$ cat src/rtl/ipv4_header_builder.sv
// IPv4 header generator: one 20-byte header (IHL=5, no options) per payload-length token,
// with internally computed total length, header checksum and Identification field.
module ipv4_header_builder #(
  parameter int          AXIS_BYTES      = 1,
  parameter bit          IDENT_INCREMENT = 1'b1,
  parameter logic [15:0] IDENT_INIT      = 16'h0000,
  parameter bit          DONT_FRAGMENT   = 1'b1
) (
  input  logic                      clk,
  input  logic                      sreset,
  input  logic [31:0]               src_ip,
  input  logic [31:0]               dest_ip,
  input  logic [7:0]                protocol,
  input  logic [7:0]                ttl,
  input  logic [7:0]                dscp_ecn,
  output logic                      payload_length_axis_tready,
  input  logic                      payload_length_axis_tvalid,
  input  logic [15:0]               payload_length_axis_tdata,
  input  logic                      axis_o_tready,
  output logic                      axis_o_tvalid,
  output logic                      axis_o_tlast,
  output logic [8*AXIS_BYTES-1:0]   axis_o_tdata,
  output logic                      length_err
);

  localparam int unsigned W         = 8 * AXIS_BYTES;
  localparam int unsigned NBEATS    = 20 / AXIS_BYTES;
  localparam logic [4:0]  LAST_BEAT = 5'(NBEATS - 1);

  if (AXIS_BYTES != 1 && AXIS_BYTES != 2 && AXIS_BYTES != 4) begin : g_bad_width
    $error("ipv4_header_builder: AXIS_BYTES must be 1, 2 or 4");
  end

  typedef enum logic [1:0] {IDLE, CSUM, EMIT} state_t;

  state_t        state, state_next;
  logic [31:0]   src_q, dst_q;
  logic [7:0]    proto_q, ttl_q, dscp_q;
  logic [15:0]   total_q, ident_q, ident;
  logic [3:0]    word_idx;
  logic [19:0]   acc, sum;
  logic [16:0]   fold1;
  logic [15:0]   fold2, csum, word;
  logic [4:0]    beat;
  logic [159:0]  emit_q;
  logic          accept, beat_done;

  assign accept    = payload_length_axis_tready & payload_length_axis_tvalid;
  assign beat_done = axis_o_tvalid & axis_o_tready;

  always_ff @(posedge clk) begin
    if (sreset) state <= IDLE;
    else        state <= state_next;
  end

  always_comb begin
    state_next                 = state;
    payload_length_axis_tready = 1'b0;
    axis_o_tvalid              = 1'b0;
    axis_o_tlast               = 1'b0;
    case (state)
      IDLE: begin
        payload_length_axis_tready = ~sreset;
        if (payload_length_axis_tvalid && !sreset) state_next = CSUM;
      end
      CSUM: begin
        if (word_idx == 4'd9) state_next = EMIT;
      end
      EMIT: begin
        axis_o_tvalid = 1'b1;
        axis_o_tlast  = (beat == LAST_BEAT);
        if (axis_o_tready && beat == LAST_BEAT) state_next = IDLE;
      end
      default: state_next = IDLE;
    endcase
  end

  // Header words in wire order with the checksum word (index 5) taken as zero.
  always_comb begin
    word = '0;
    case (word_idx)
      4'd0:    word = {8'h45, dscp_q};
      4'd1:    word = total_q;
      4'd2:    word = ident_q;
      4'd3:    word = {1'b0, DONT_FRAGMENT, 14'd0};
      4'd4:    word = {ttl_q, proto_q};
      4'd6:    word = src_q[31:16];
      4'd7:    word = src_q[15:0];
      4'd8:    word = dst_q[31:16];
      4'd9:    word = dst_q[15:0];
      default: word = '0;
    endcase
  end

  // Ten 16-bit words cannot overflow 20 bits; two end-around folds settle all carries.
  assign sum   = acc + {4'd0, word};
  assign fold1 = {1'b0, sum[15:0]} + {13'd0, sum[19:16]};
  assign fold2 = fold1[15:0] + {15'd0, fold1[16]};
  assign csum  = ~fold2;

  always_ff @(posedge clk) begin
    if (sreset) begin
      ident      <= IDENT_INIT;
      length_err <= 1'b0;
      word_idx   <= '0;
      acc        <= '0;
      beat       <= '0;
      emit_q     <= '0;
      src_q      <= '0;
      dst_q      <= '0;
      proto_q    <= '0;
      ttl_q      <= '0;
      dscp_q     <= '0;
      total_q    <= '0;
      ident_q    <= '0;
    end else begin
      length_err <= accept && (payload_length_axis_tdata > 16'd65515);
      case (state)
        IDLE: begin
          if (accept) begin
            src_q    <= src_ip;
            dst_q    <= dest_ip;
            proto_q  <= protocol;
            ttl_q    <= ttl;
            dscp_q   <= dscp_ecn;
            ident_q  <= ident;
            total_q  <= payload_length_axis_tdata + 16'd20;
            word_idx <= '0;
            acc      <= '0;
          end
        end
        CSUM: begin
          acc      <= sum;
          word_idx <= word_idx + 4'd1;
          if (word_idx == 4'd9) begin
            emit_q <= {8'h45, dscp_q, total_q, ident_q, 1'b0, DONT_FRAGMENT, 6'd0, 8'h00,
                       ttl_q, proto_q, csum, src_q, dst_q};
            beat   <= '0;
          end
        end
        EMIT: begin
          if (beat_done) begin
            emit_q <= emit_q << W;
            if (beat == LAST_BEAT) begin
              beat <= '0;
              if (IDENT_INCREMENT) ident <= ident + 16'd1;
            end else begin
              beat <= beat + 5'd1;
            end
          end
        end
        default: ;
      endcase
    end
  end

  assign axis_o_tdata = axis_o_tvalid ? emit_q[159 -: W] : '0;

endmodule

$ cat config.mk
export PLATFORM = ihp-sg13g2
export DESIGN_NAME = ipv4_header_builder
export DESIGN_NICKNAME = d
export VERILOG_FILES = /design/src/rtl/ipv4_header_builder.sv
export SDC_FILE = /design/constraint.sdc
export NUM_CORES = 1
export LEC_CHECK = 0
export BUFFER_PORTS_ARGS = -buffer_cell sg13g2_buf_2
export CAP_MARGIN = 10
export CORE_AREA = 18 18 262 265
export CTS_CLUSTER_DIAMETER = 150
export DETAILED_ROUTE_END_ITERATION = 6
export DIE_AREA = 0 0 280 283
export HOLD_SLACK_MARGIN = 0.03
export PLACE_DENSITY = 0.86
export SYNTH_ARGS = -nofsm -noshare
export SYNTH_HDL_FRONTEND = slang
export SYNTH_SLANG_ARGS = --single-unit
$ cat constraint.sdc
create_clock -name clk -period 7.75 [get_ports clk]
set_input_delay 0.3875 -clock clk [delete_from_list [all_inputs] [get_ports clk]]
set_output_delay 0.3875 -clock clk [all_outputs]
set_load 0.005 [all_outputs]
==> parameters.txt, run 1 <==
Parameter                              Value

Global route
  Wire length of the first global-routing pass ... 118000 um
  Congestion Overflow GR ... 0
  Pin count of the biggest net entering global routing ... 9
  Antenna violations before repair ... 0
  Global-route usage over all layers ... between 10% and 20%
  Number of global-route vias before repair ... 17100

Routing
  DRC Markers ... 0
  First-iteration detailed-routing DRC count ... ~1400
  Final WL ... a little under 80000 um
  Via density ... about 6.5
  DR vias ... 17700
  Number of routed nets with antenna violations ... 0
  TritonRoute pass-1 iters ... 5
  Routed WL per cell ... 28.3 um

Worst setup path
  Setup slack of the worst register-to-register path ... 3.70 ns
  Type of element capturing the critical path ... flip-flop
  Max incr delay on CP ... 0.35 ns
  R2R depth ... 17
  Kind of critical path ... flip-flop to flip-flop
  Critical path arrival ... 4.23 ns
  Slowest library cell on the worst path ... sg13g2_a221oi_1
  Crit-path cells ... buf_1, buf_1, or2_1, o21ai_1, a221oi_1, a221oi_1, or3_1, a221oi_1, a221oi_1, o21ai_1, nor2_2, a21oi_2, nand4_1, or4_1, a221oi_1, a21oi_2, nor4_2
  Worst endpoint required time ... 7.93 ns
  Reg-to-Reg Start ... word_idx[2]
  Critical R2R Capture ... emit_q[79]
  Critical Path Start Type ... flip-flop
  Biggest fanout along the worst timing path ... 8
  Crit-path most repeated cell ... sg13g2_a221oi_1

Die
  Die outline area ... 79200 um2
  Width of the chip ... 280 um
  Core area ... 59800 um2
  Die H ... 283 um
  Number of top-level pins ... 120
  Std cell rows ... 65
  Initial core utilization ... between 50 and 60%
  Number of tap instances ... 0

Synth
  Library cells used by synthesis ... 39
  Sequential element share of the synthesized area ... 47.2%
  Avg Inst Size Synth ... roughly 15 um2
  Cell count after synthesis ... roughly 2200
  Post-synthesis instance area ... between 30000 and 40000 um2
  Yosys warning total ... 1
  Number of synthesized register bits ... 328

STA
  Unrepaired setup endpoints after global routing ... no
  Max Clock Skew ... 0.0120 ns
  Setup slack of the critical path after layout ... 3.70 ns
  Hold Violations, Final ... 0
  Final-report setup violation count ... 0
  Highest attainable clock frequency ... 247 MHz
  Max-fanout violation count ... 0
  Worst Tran Pin Value ... 0.518 ns
  Number of max-slew violations in the final report ... 0
  Remaining max-slew budget at the tightest pin ... between 70% and 80%
  Post-Route Hold Slack ... ~0.22 ns
  Fraction of the cycle the final worst path needs ... 52.2%
  Setup TNS Final ... 0 ns
  Final critical-path required period ... 4.05 ns

Clock network
  TritonCTS clock tree ... built
  Reg clk slew, reported paths ... 0.03 ns
  Level count of the clock H-tree ... 3
  Number of clock sinks ... 328
  Number of buffers inserted to repair setup after CTS ... 0
  Maximum buffer depth of the clock tree ... 3
  CTS Root Cell ... sg13g2_buf_8
  Number of buffers inserted during clock tree synthesis ... 50
  Number of buffers added to fix hold violations after cts ... 0
  Resized Gates After CTS ... 0
  Clock network latency to the later pin of the worst-skew pair ... 0.33 ns

Finish
  Synth-to-Final Area Change ... 15.7%
  Filler instances ... approximately 2900
  Share of post-route cells with drive strength above 1 ... under 10%
  Antenna diode count ... 0
  Final #Nets ... roughly 2800
  Finished Cell Area ... 39300 um2
  Core utilization of the finished layout ... 65.8%

Power
  Leakage power total ... approximately 1500 nW
  Cell area power density ... 104 nW/um2
  Peak supply drop ... 3.21 mV

Place
  Gp weighted congestion ... 0.575
  Dpl hpwl ... 61900 um
  Worst slack, placed ... roughly 3.9 ns
  Post-placement cell area ... 36900 um2
  Port Buf Inserts ... 119

Job
  Number of max-capacitance violations reported ... 0

Outcome
  Outcome ... completed

Min path
  Start point of the worst hold path ... dest_ip[4]
  Hold depth ... 3
  Worst min path class ... input port to flip-flop
  Endpoint with the worst hold slack ... dst_q[4]
## cell type report
type,instances,area [um2],area share (%)
sequential,328,16100,40.9
timing repair buffer,370,2900,7.38
tie,328,2380,6.05
clock buffer,57,2390,6.08
inverter,49,269,0.683
multi-input combinational,1590,15300,39.0
## routing by layer
| layer | routed length, um | track usage [%] | vias up |
|---|---|---|---|
| Metal1 | - | - | 8601 |
| Metal2 | 35500 | 29.4 | 8114 |
| Metal3 | 35300 | 20.6 | 969 |
| Metal4 | 6210 | 1.04 | 28 |
| Metal5 | 184 | 0 | - |
## Yosys cell counts (all sizes together)
| master | n | area share (%) |
|---|---|---|
| dfrbpq | 328 | 47 |
| nand2 | 285 | 6.1 |
| buf | 245 | 6.9 |
| nor2 | 240 | 5.2 |
| o21ai | 170 | 4.5 |
| nor3 | 155 | 4.2 |
| a221oi | 142 | 6.1 |
| nor2b | 115 | 3.1 |
| nand3 | 94 | 2.5 |
| a21oi | 93 | 2.5 |
| xnor2 | 52 | 2.2 |
| inv | 49 | 0.79 |
| and2 | 37 | 0.99 |
| a22oi | 34 | 1.1 |
| a21o | 33 | 1.2 |
| nand3b | 31 | 1.2 |
| xor2 | 18 | 0.77 |
| mux2 | 16 | 0.85 |
| nand2b | 14 | 0.37 |
| or2 | 14 | 0.37 |
| and3 | 13 | 0.49 |
| and4 | 11 | 0.47 |
| nand4 | 7 | 0.22 |
| nor4 | 7 | 0.35 |
| or3 | 6 | 0.22 |
| or4 | 3 | 0.13 |
| tiehi | 1 | 0.021 |
## cell usage in the layout, fill, tap and decap left out, types with 4 or more instances in the layout
| master | instances |
|---|---|
| sg13g2_tiehi | 328 |
| sg13g2_or2_1 | 14 |
| sg13g2_a21oi_1 | 90 |
| sg13g2_inv_1 | 48 |
| sg13g2_nand4_1 | 7 |
| sg13g2_nand2_1 | 285 |
| sg13g2_a22oi_1 | 34 |
| sg13g2_buf_1 | 251 |
| sg13g2_nand3_1 | 94 |
| sg13g2_nor2b_1 | 115 |
| sg13g2_a221oi_1 | 142 |
| sg13g2_buf_8 | 9 |
| sg13g2_and2_1 | 37 |
| sg13g2_and4_1 | 11 |
| sg13g2_nand3b_1 | 31 |
| sg13g2_dfrbpq_1 | 328 |
| sg13g2_buf_2 | 119 |
| sg13g2_nor3_1 | 153 |
| sg13g2_or3_1 | 6 |
| sg13g2_and3_1 | 12 |
| sg13g2_xnor2_1 | 52 |
| sg13g2_mux2_1 | 16 |
| sg13g2_buf_16 | 48 |
| sg13g2_nor4_2 | 4 |
| sg13g2_xor2_1 | 18 |
| sg13g2_a21o_1 | 32 |
| sg13g2_nand2b_1 | 14 |
| sg13g2_nor2_1 | 237 |
| sg13g2_o21ai_1 | 170 |
## stage by stage
stage | total power [mW] | instances
2_1_floorplan | 2.53 | 2540
6_report | 4.10 | 2722
3_3_place_gp | 2.60 | 2665
3_5_place_dp | 2.61 | 2665
5_1_grt | 4.18 | 2722
4_1_cts | 4.09 | 2722
## kinds of logic (layout without fill, tap and decap cells)
family	after synthesis	count (layout)	synth area share, %
xor+xnor	70	70	2.99
simple gates	1032	1032	25.8
mux	16	16	0.854
compound gates	472	472	15.4
buf+inv	294	476	7.67
flops	328	328	47.2
other cells	1	328	0.0213
## power breakdown
part,internal [mW],switching (mW)
sequential,2.35,0.0401
combinational,0.0787,0.138
clock,0.979,0.516
## registers in the layout (all words and copies together), names as in the netlist
| register | count |
|---|---|
| acc | 20 |
| beat | 5 |
| dscp_q | 8 |
| dst_q | 32 |
| emit_q | 160 |
| ident | 16 |
| ident_q | 16 |
| length_err | 1 |
| proto_q | 8 |
| src_q | 32 |
| state | 2 |
| total_q | 16 |
| ttl_q | 8 |
| word_idx | 4 |
## worst max path at each step
stage                      from    endpoint  slack (ns)  cells past startpoint
global placement    word_idx[2]  emit_q[79]        4.14                     17
floorplan           word_idx[1]  emit_q[79]        4.64                     25
CTS                 word_idx[2]  emit_q[79]        3.88                     17
detailed placement  word_idx[2]  emit_q[79]        3.93                     17
global route        word_idx[2]  emit_q[66]        3.44                     17
finish              word_idx[2]  emit_q[79]        3.70                     17
## worst max-delay path, delay by kind of cell (launching register included)
| kind | cells | cell delay [ns] |
|---|---|---|
| AOI/OAI and AO/OA | 9 | 1.98 |
| buffers and inverters | 2 | 0.35 |
| and+or+nand+nor | 6 | 1.33 |
| DFF | 1 | 0.24 |
No activity file was read; power rests on OpenSTA's default activity.
==> inputs of run 2 (changes only) <==
==> constraint.sdc (replaced) <==
create_clock -name clk -period 3.9 [get_ports clk]
set_input_delay 0.195 -clock clk [delete_from_list [all_inputs] [get_ports clk]]
set_output_delay 0.195 -clock clk [all_outputs]
set_load 0.005 [all_outputs]
==> run 2 against run 1 <==
Net effect: core utilization up 2.3 points; non-clock buffer count is 85 higher; count of clock-buffer cells in the layout stayed put; sequential share of layout area is 1.4 points lower; clock skew increased by 0.00083 ns; global-route usage grew 0.45 points.
==> parameters.txt, run 2 (synthesis results as in run 1) <==
Parameter                              Value

Worst setup path
  Crit-path cells ... buf_2, buf_1, buf_2, buf_1, nand3b_1, a21oi_1, nor2_1, a221oi_1, or3_1, a221oi_1, buf_2, a221oi_1, o21ai_1, a221oi_1, a21o_2, nand4_1, or4_1, a221oi_1, a21oi_2, nor4_2
  Max incr delay on CP ... 0.31 ns (-0.04 ns)
  Kind of critical path ... flip-flop to flip-flop
  Critical Path Start Type ... flip-flop
  Setup slack of the worst register-to-register path ... 0.20 ns (-3.50 ns)
  Crit-path most repeated cell ... sg13g2_a221oi_1
  Critical path arrival ... 3.88 ns (-0.35 ns)
  R2R depth ... 20 (+3)
  Type of element capturing the critical path ... flip-flop
  Slowest library cell on the worst path ... sg13g2_or4_1
  Biggest fanout along the worst timing path ... 8 (unchanged)
  Worst endpoint required time ... 4.08 ns (-3.85 ns)

Finish
  Synth-to-Final Area Change ... 19.7%
  Final #Nets ... 2910 (+3.0%)
  Commonest cells after routing, fill and taps aside ... sg13g2_dfrbpq_1, sg13g2_tiehi, sg13g2_nand2_1
  Largest registers ranked by flip-flop count ... emit_q (160), dst_q (32), src_q (32)
  Antenna diode count ... 0 (unchanged)
  Multi-input combinational cell area ... 15300 um2 (unchanged)
  Sequential standard cell area ... 16100 um2 (unchanged)
  Core utilization of the finished layout ... 68.1% (+2.3 points)
  Share of post-route cells with drive strength above 1 ... 6.95% (-0.11 points)
  Finished Cell Area ... 40700 um2 (+3.5%)
  Largest reg by FF count ... emit_q
  Flip-flop count of the largest register, all copies and words added ... 160 (unchanged)
  Filler instances ... 2737 (-4.9%)

Routing
  DRC Markers ... 0 (unchanged)
  Final WL ... 80800 um (+4.8%)
  Metal3 layer wire length in the routed design ... 35100 um (-0.54%)
  TritonRoute pass-1 iters ... 5 (unchanged)
  Via density ... 6.49 (-0.25%)
  Routed WL per cell ... 28.8 um (+1.7%)
  First-iteration detailed-routing DRC count ... 1564 (+8.4%)
  Sum of routed wire segments on Metal2 ... 38000 um (+7.2%)
  Number of routed nets with antenna violations ... 0 (unchanged)
  Routed wl Metal4 ... 7190 um (+16%)
  DR vias ... 18200 (+2.9%)

STA
  Worst Tran Pin Value ... 0.588 ns (+0.0703 ns)
  Number of max-slew violations in the final report ... 0 (unchanged)
  Max Clock Skew ... 0.0128 ns (+0.000831 ns)
  Post-Route Hold Slack ... 0.0548 ns (-0.166 ns)
  Final-report setup violation count ... 0 (unchanged)
  Remaining max-slew budget at the tightest pin ... 76.5% (-2.8 points)
  Max-fanout violation count ... 0 (unchanged)
  Setup TNS Final ... 0 ns (unchanged)
  Highest attainable clock frequency ... 270 MHz (+9.4%)
  Final critical-path required period ... 3.70 ns (-0.349 ns)
  Hold Violations, Final ... 0 (unchanged)
  Unrepaired setup endpoints after global routing ... no
  Fraction of the cycle the final worst path needs ... 94.9% (+43 points)

Die
  Initial core utilization ... 56.9% (unchanged)
  Die outline area ... 79200 um2 (unchanged)
  Number of top-level pins ... 120 (unchanged)
  Core area ... 59800 um2 (unchanged)
  Width of the chip ... 280 um (unchanged)
  Std cell rows ... 65 (unchanged)
  Number of tap instances ... 0 (unchanged)
  Die H ... 283 um (unchanged)

Clock network
  Number of clock sinks ... 328 (unchanged)
  Clock network latency to the later pin of the worst-skew pair ... 0.33 ns (about the same)
  Number of buffers inserted during clock tree synthesis ... 50 (unchanged)
  Maximum buffer depth of the clock tree ... 3 (unchanged)
  Level count of the clock H-tree ... 3 (unchanged)
  TritonCTS clock tree ... built
  Resized Gates After CTS ... 0 (unchanged)
  Reg clk slew, reported paths ... 0.03 ns (about the same)
  CTS Root Cell ... sg13g2_buf_8

Power
  Peak supply drop ... 9.25 mV (+190%)
  Cell area power density ... 201 nW/um2 (+93%)
  Leakage power total ... 1450 nW (-3.3%)

Global route
  Wire length of the first global-routing pass ... 121000 um (+2.7%)
  Congestion Overflow GR ... 0 (unchanged)
  Number of global-route vias before repair ... 17300 (+1.1%)
  Antenna violations before repair ... 0 (unchanged)
  Global routing Metal3 resource utilization ... 20.4% (-0.19 points)
  Most used routing layer ... Metal2
  GR Metal2 Demand/Resource ... 31.3% (+1.9 points)
  Pin count of the biggest net entering global routing ... 9 (unchanged)
  Fraction of Metal4 tracks used by global routing ... 1.28% (+0.24 points)
  Global-route usage over all layers ... 13.0% (+0.45 points)

Outcome
  Outcome ... completed

Min path
  Hold depth ... 3 (unchanged)
  Worst min path class ... input port to flip-flop

Place
  Post-placement cell area ... 36900 um2 (about the same)
  Dpl hpwl ... 61900 um (about the same)
  Port Buf Inserts ... 119 (unchanged)
  Gp weighted congestion ... 0.568 (-1.2%)

Job
  Number of max-capacitance violations reported ... 0 (unchanged)
[run 2: stage by stage]
step,power [mW],worst slack [ns],cells
floorplan,5.03,0.785,2540
global placement,5.17,0.469,2663
detailed placement,5.19,0.195,2663
CTS,8.16,0.169,2793
global route,8.34,0.0548,2807
finish,8.18,0.200,2807
[run 2: what timing repair did]
| action | in CTS | in global routing |
|---|---|---|
| setup buffers | 0 | 5 |
| endpoints found under the setup margin | 0 | 3 |
| hold buffers | 73 | 9 |
| endpoints found under the hold margin | 73 | 9 |
[run 2: layout make-up]
class / instances / share of cell area (%)
multi-input combinational: 1590 / 37.7
tie: 328 / 5.85
inverter: 49 / 0.660
clock buffer: 57 / 5.87
sequential: 328 / 39.5
timing repair buffer: 455 / 10.5
[run 2: worst paths after layout]
check	from	to
worst max register to register	word_idx[0]	emit_q[79]
worst max-delay path	word_idx[0]	emit_q[79]
worst min register to register	total_q[14]	total_q[14]
worst min-delay path	dest_ip[1]	dst_q[1]
[run 2: layer usage]
layer / vias to the layer above / part of all wire, %
Metal1: 8775 / -
Metal2: 8319 / 47
Metal3: 1064 / 43
Metal4: 61 / 8.9
Metal5: - / 0.70
[run 2: report_power, final]
group / switching, mW / total [mW] / internal, mW
sequential: 0.0794 / 4.75 / 4.67
clock: 1.00 / 2.95 / 1.95
combinational: 0.286 / 0.487 / 0.200
[run 2: critical path: cells and delay by family, from the launching register on]
family	cells	cell delay, ns
compound gates	9	1.58
buf+inv	5	0.69
flops	1	0.26
simple gates	6	1.01
==> inputs of run 3 (changes only) <==
==> constraint.sdc (replaced) <==
create_clock -name clk -period 3.45 [get_ports clk]
set_input_delay 0.1725 -clock clk [delete_from_list [all_inputs] [get_ports clk]]
set_output_delay 0.1725 -clock clk [all_outputs]
set_load 0.005 [all_outputs]
==> run 3 against run 2 <==
Net effect: total power is 14% higher; die area stayed put; hold slack better by 0.046 ns; critical path type unchanged; critical endpoint unchanged; largest cell class unchanged; highest routed layer unchanged.
==> parameters.txt, run 3 (synthesis results as in run 1) <==
Parameter                              Value

Worst setup path
  R2R depth ... 17 (-15%)
  Setup slack of the worst register-to-register path ... 0.17 ns (-0.03 ns)
  Critical Path Start Type ... flip-flop
  Critical path arrival ... 3.46 ns (-0.42 ns)
  Biggest fanout along the worst timing path ... 8 (unchanged)
  Kind of critical path ... flip-flop to flip-flop
  Worst endpoint required time ... 3.63 ns (-0.45 ns)
  Type of element capturing the critical path ... flip-flop
  Reg-to-Reg Start ... word_idx[3]
  Critical R2R Capture ... emit_q[79]

Finish
  Share of post-route cells with drive strength above 1 ... 7.45% (+0.50 points)
  Final #Nets ... 2949 (+1.3%)
  Filler instances ... 2700 (-1.4%)
  Largest reg by FF count ... emit_q
  Multi-input combinational cell area ... 15400 um2 (+0.28%)
  Synth-to-Final Area Change ... 20.9%
  Sequential standard cell area ... 16100 um2 (unchanged)
  Flip-flop count of the largest register, all copies and words added ... 160 (unchanged)
  Largest registers ranked by flip-flop count ... emit_q (160), dst_q (32), src_q (32)
  Antenna diode count ... 0 (unchanged)
  Commonest cells after routing, fill and taps aside ... sg13g2_dfrbpq_1, sg13g2_tiehi, sg13g2_nand2_1

Die
  Core area ... 59800 um2 (unchanged)
  Std cell rows ... 65 (unchanged)
  Width of the chip ... 280 um (unchanged)
  Die H ... 283 um (unchanged)
  Die outline area ... 79200 um2 (unchanged)
  Initial core utilization ... 56.9% (unchanged)
  Number of tap instances ... 0 (unchanged)
  Number of top-level pins ... 120 (unchanged)

Power
  Final Total Pwr ... 9.30 mW (+14%)
  Part of the power in combinational logic ... 6.1% (+0.2 points)
  Switching power summed over all nets ... 1.59 mW (+16%)
  Leakage power total ... 1440 nW (-1.0%)
  Internal power summed over all cells ... 7.71 mW (+13%)
  Cell area power density ... 226 nW/um2 (+12%)
  Peak supply drop ... 3.65 mV (-61%)
  Fraction of power spent switching nets ... 17.1% (+0.32 points)
  Proportion of power drawn by flip-flops and latches ... 57.7% (-0.3 points)
  Relative contribution of the clock network to total power ... 36.2% (about the same)

STA
  Max-fanout violation count ... 0 (unchanged)
  Setup TNS Final ... 0 ns (unchanged)
  Hold Violations, Final ... 0 (unchanged)
  Final-report setup violation count ... 0 (unchanged)
  Final critical-path required period ... 3.28 ns (-0.419 ns)
  Fraction of the cycle the final worst path needs ... 95.1% (+0.22 points)
  Setup slack of the critical path after layout ... 0.170 ns (-0.0308 ns)
  Number of max-slew violations in the final report ... 0 (unchanged)
  Max Clock Skew ... 0.0119 ns (-0.000929 ns)
  Worst Tran Pin Value ... 0.523 ns (-0.0656 ns)
  Highest attainable clock frequency ... 305 MHz (+13%)
  Remaining max-slew budget at the tightest pin ... 79.2% (+2.6 points)

Place
  Gp weighted congestion ... 0.571 (+0.60%)
  Port Buf Inserts ... 119 (unchanged)
  Worst slack, placed ... -0.155 ns (-0.351 ns)
  Dpl hpwl ... 62000 um (+0.11%)

Clock network
  Reg clk slew, reported paths ... 0.03 ns (about the same)
  Number of clock sinks ... 328 (unchanged)
  Clock network latency to the later pin of the worst-skew pair ... 0.33 ns (about the same)
  TritonCTS clock tree ... built
  CTS Root Cell ... sg13g2_buf_8
  Number of buffers inserted during clock tree synthesis ... 50 (unchanged)
  Maximum buffer depth of the clock tree ... 3 (unchanged)
  Level count of the clock H-tree ... 3 (unchanged)

Routing
  Final WL ... 81900 um (+1.4%)
  Metal3 layer wire length in the routed design ... 35200 um (+0.44%)
  Routed WL per cell ... 28.8 um (about the same)
  TritonRoute pass-1 iters ... 5 (unchanged)
  DR vias ... 18300 (+0.64%)
  DRC Markers ... 0 (unchanged)
  Via density ... 6.44 (-0.74%)
  Sum of routed wire segments on Metal2 ... 38800 um (+2.0%)
  Routed wl Metal4 ... 7500 um (+4.4%)
  First-iteration detailed-routing DRC count ... 1749 (+12%)
  Number of routed nets with antenna violations ... 0 (unchanged)

Global route
  Number of global-route vias before repair ... 17600 (+2.0%)
  Pin count of the biggest net entering global routing ... 9 (unchanged)
  Congestion Overflow GR ... 0 (unchanged)
  Wire length of the first global-routing pass ... 125000 um (+2.8%)
  Global-route usage over all layers ... 13.4% (+0.36 points)
  Antenna violations before repair ... 0 (unchanged)

Min path
  Hold depth ... 4 (+1)
  Start point of the worst hold path ... payload_length_axis_tdata[2]
  Worst min path class ... input port to flip-flop
  Endpoint with the worst hold slack ... total_q[2]

Outcome
  Outcome ... completed

Job
  Number of max-capacitance violations reported ... 0 (unchanged)
[run 3: cell types whose count changed in the layout (fill, tap and decap cells not counted), sizes merged]
cell / before / now
dlygate4sd3: 82 / 91
buf: 430 / 460
[run 3: power groups by stage]
stage / registers, mW / logic (mW) / clock network (mW)
6_report: 5.36 / 0.565 / 3.37
5_1_grt: 5.37 / 0.614 / 3.50
4_1_cts: 5.36 / 0.529 / 3.35
3_5_place_dp: 5.41 / 0.463 / 0
3_3_place_gp: 5.40 / 0.447 / 0
2_1_floorplan: 5.34 / 0.348 / 0
[run 3: worst max-delay path: stages, from the launching register on]
cell and delay [ns]:
sg13g2_dfrbpq_1 0.28, sg13g2_buf_1 0.18, sg13g2_buf_1 0.17, sg13g2_nor3_1 0.11, sg13g2_a221oi_1 0.25, sg13g2_and2_1 0.19, sg13g2_o21ai_1 0.10, sg13g2_a221oi_1 0.20
sg13g2_buf_1 0.16, sg13g2_a21o_1 0.14, sg13g2_a22oi_1 0.10, sg13g2_nor4_2 0.22, sg13g2_o21ai_1 0.17, sg13g2_and2_1 0.12, sg13g2_or4_1 0.26, sg13g2_a221oi_1 0.23
sg13g2_a21oi_2 0.11, sg13g2_nor4_2 0.14
[run 3: worst max-delay path by stage]
| stage | start | end | slack (ns) | cells past startpoint |
|---|---|---|---|---|
| 6_report | word_idx[3] | emit_q[79] | 0.17 | 17 |
| 5_1_grt | word_idx[3] | emit_q[79] | -0.03 | 20 |
| 3_3_place_gp | word_idx[0] | emit_q[79] | 0.05 | 16 |
| 4_1_cts | word_idx[2] | emit_q[65] | 0.09 | 18 |
| 2_1_floorplan | word_idx[1] | emit_q[79] | 0.34 | 25 |
| 3_5_place_dp | word_idx[0] | emit_q[79] | -0.16 | 17 |
[run 3: per-stage QoR]
stage,std cells,util [%],instance area [um2],hold WS [ns]
floorplan,2540,-,36400,0.263
finish,2846,68.8,41100,0.101
detailed placement,2678,62.0,37100,0.283
global route,2846,68.8,41100,0.0722
global placement,2678,62.0,37100,0.278
CTS,2829,68.5,40900,0.0312
[run 3: metal layers]
layer / up-vias / GRT usage [%] / part of all wire, %
Metal1: 8839 / - / -
Metal2: 8398 / 32.5 / 47
Metal3: 1070 / 20.5 / 43
Metal4: 28 / 1.45 / 9.2
Metal5: - / 0.136 / 0.54
[run 3: area by class of cell]
type | instances | share of cell area, %
Multi-Input combinational cell | 1590 | 37.4
Inverter | 49 | 0.653
Clock buffer | 57 | 5.81
Timing Repair Buffer | 494 | 11.3
Tie cell | 328 | 5.79
Sequential cell | 328 | 39.1
[run 3: what timing repair did]
item	in CTS	in global routing
hold endpoints to repair	90	1
cloned	0	0
gates resized for setup	0	11
setup buffers	4	16
endpoints found under the setup margin	4	10
hold buffers	90	1
pin swaps	2	10
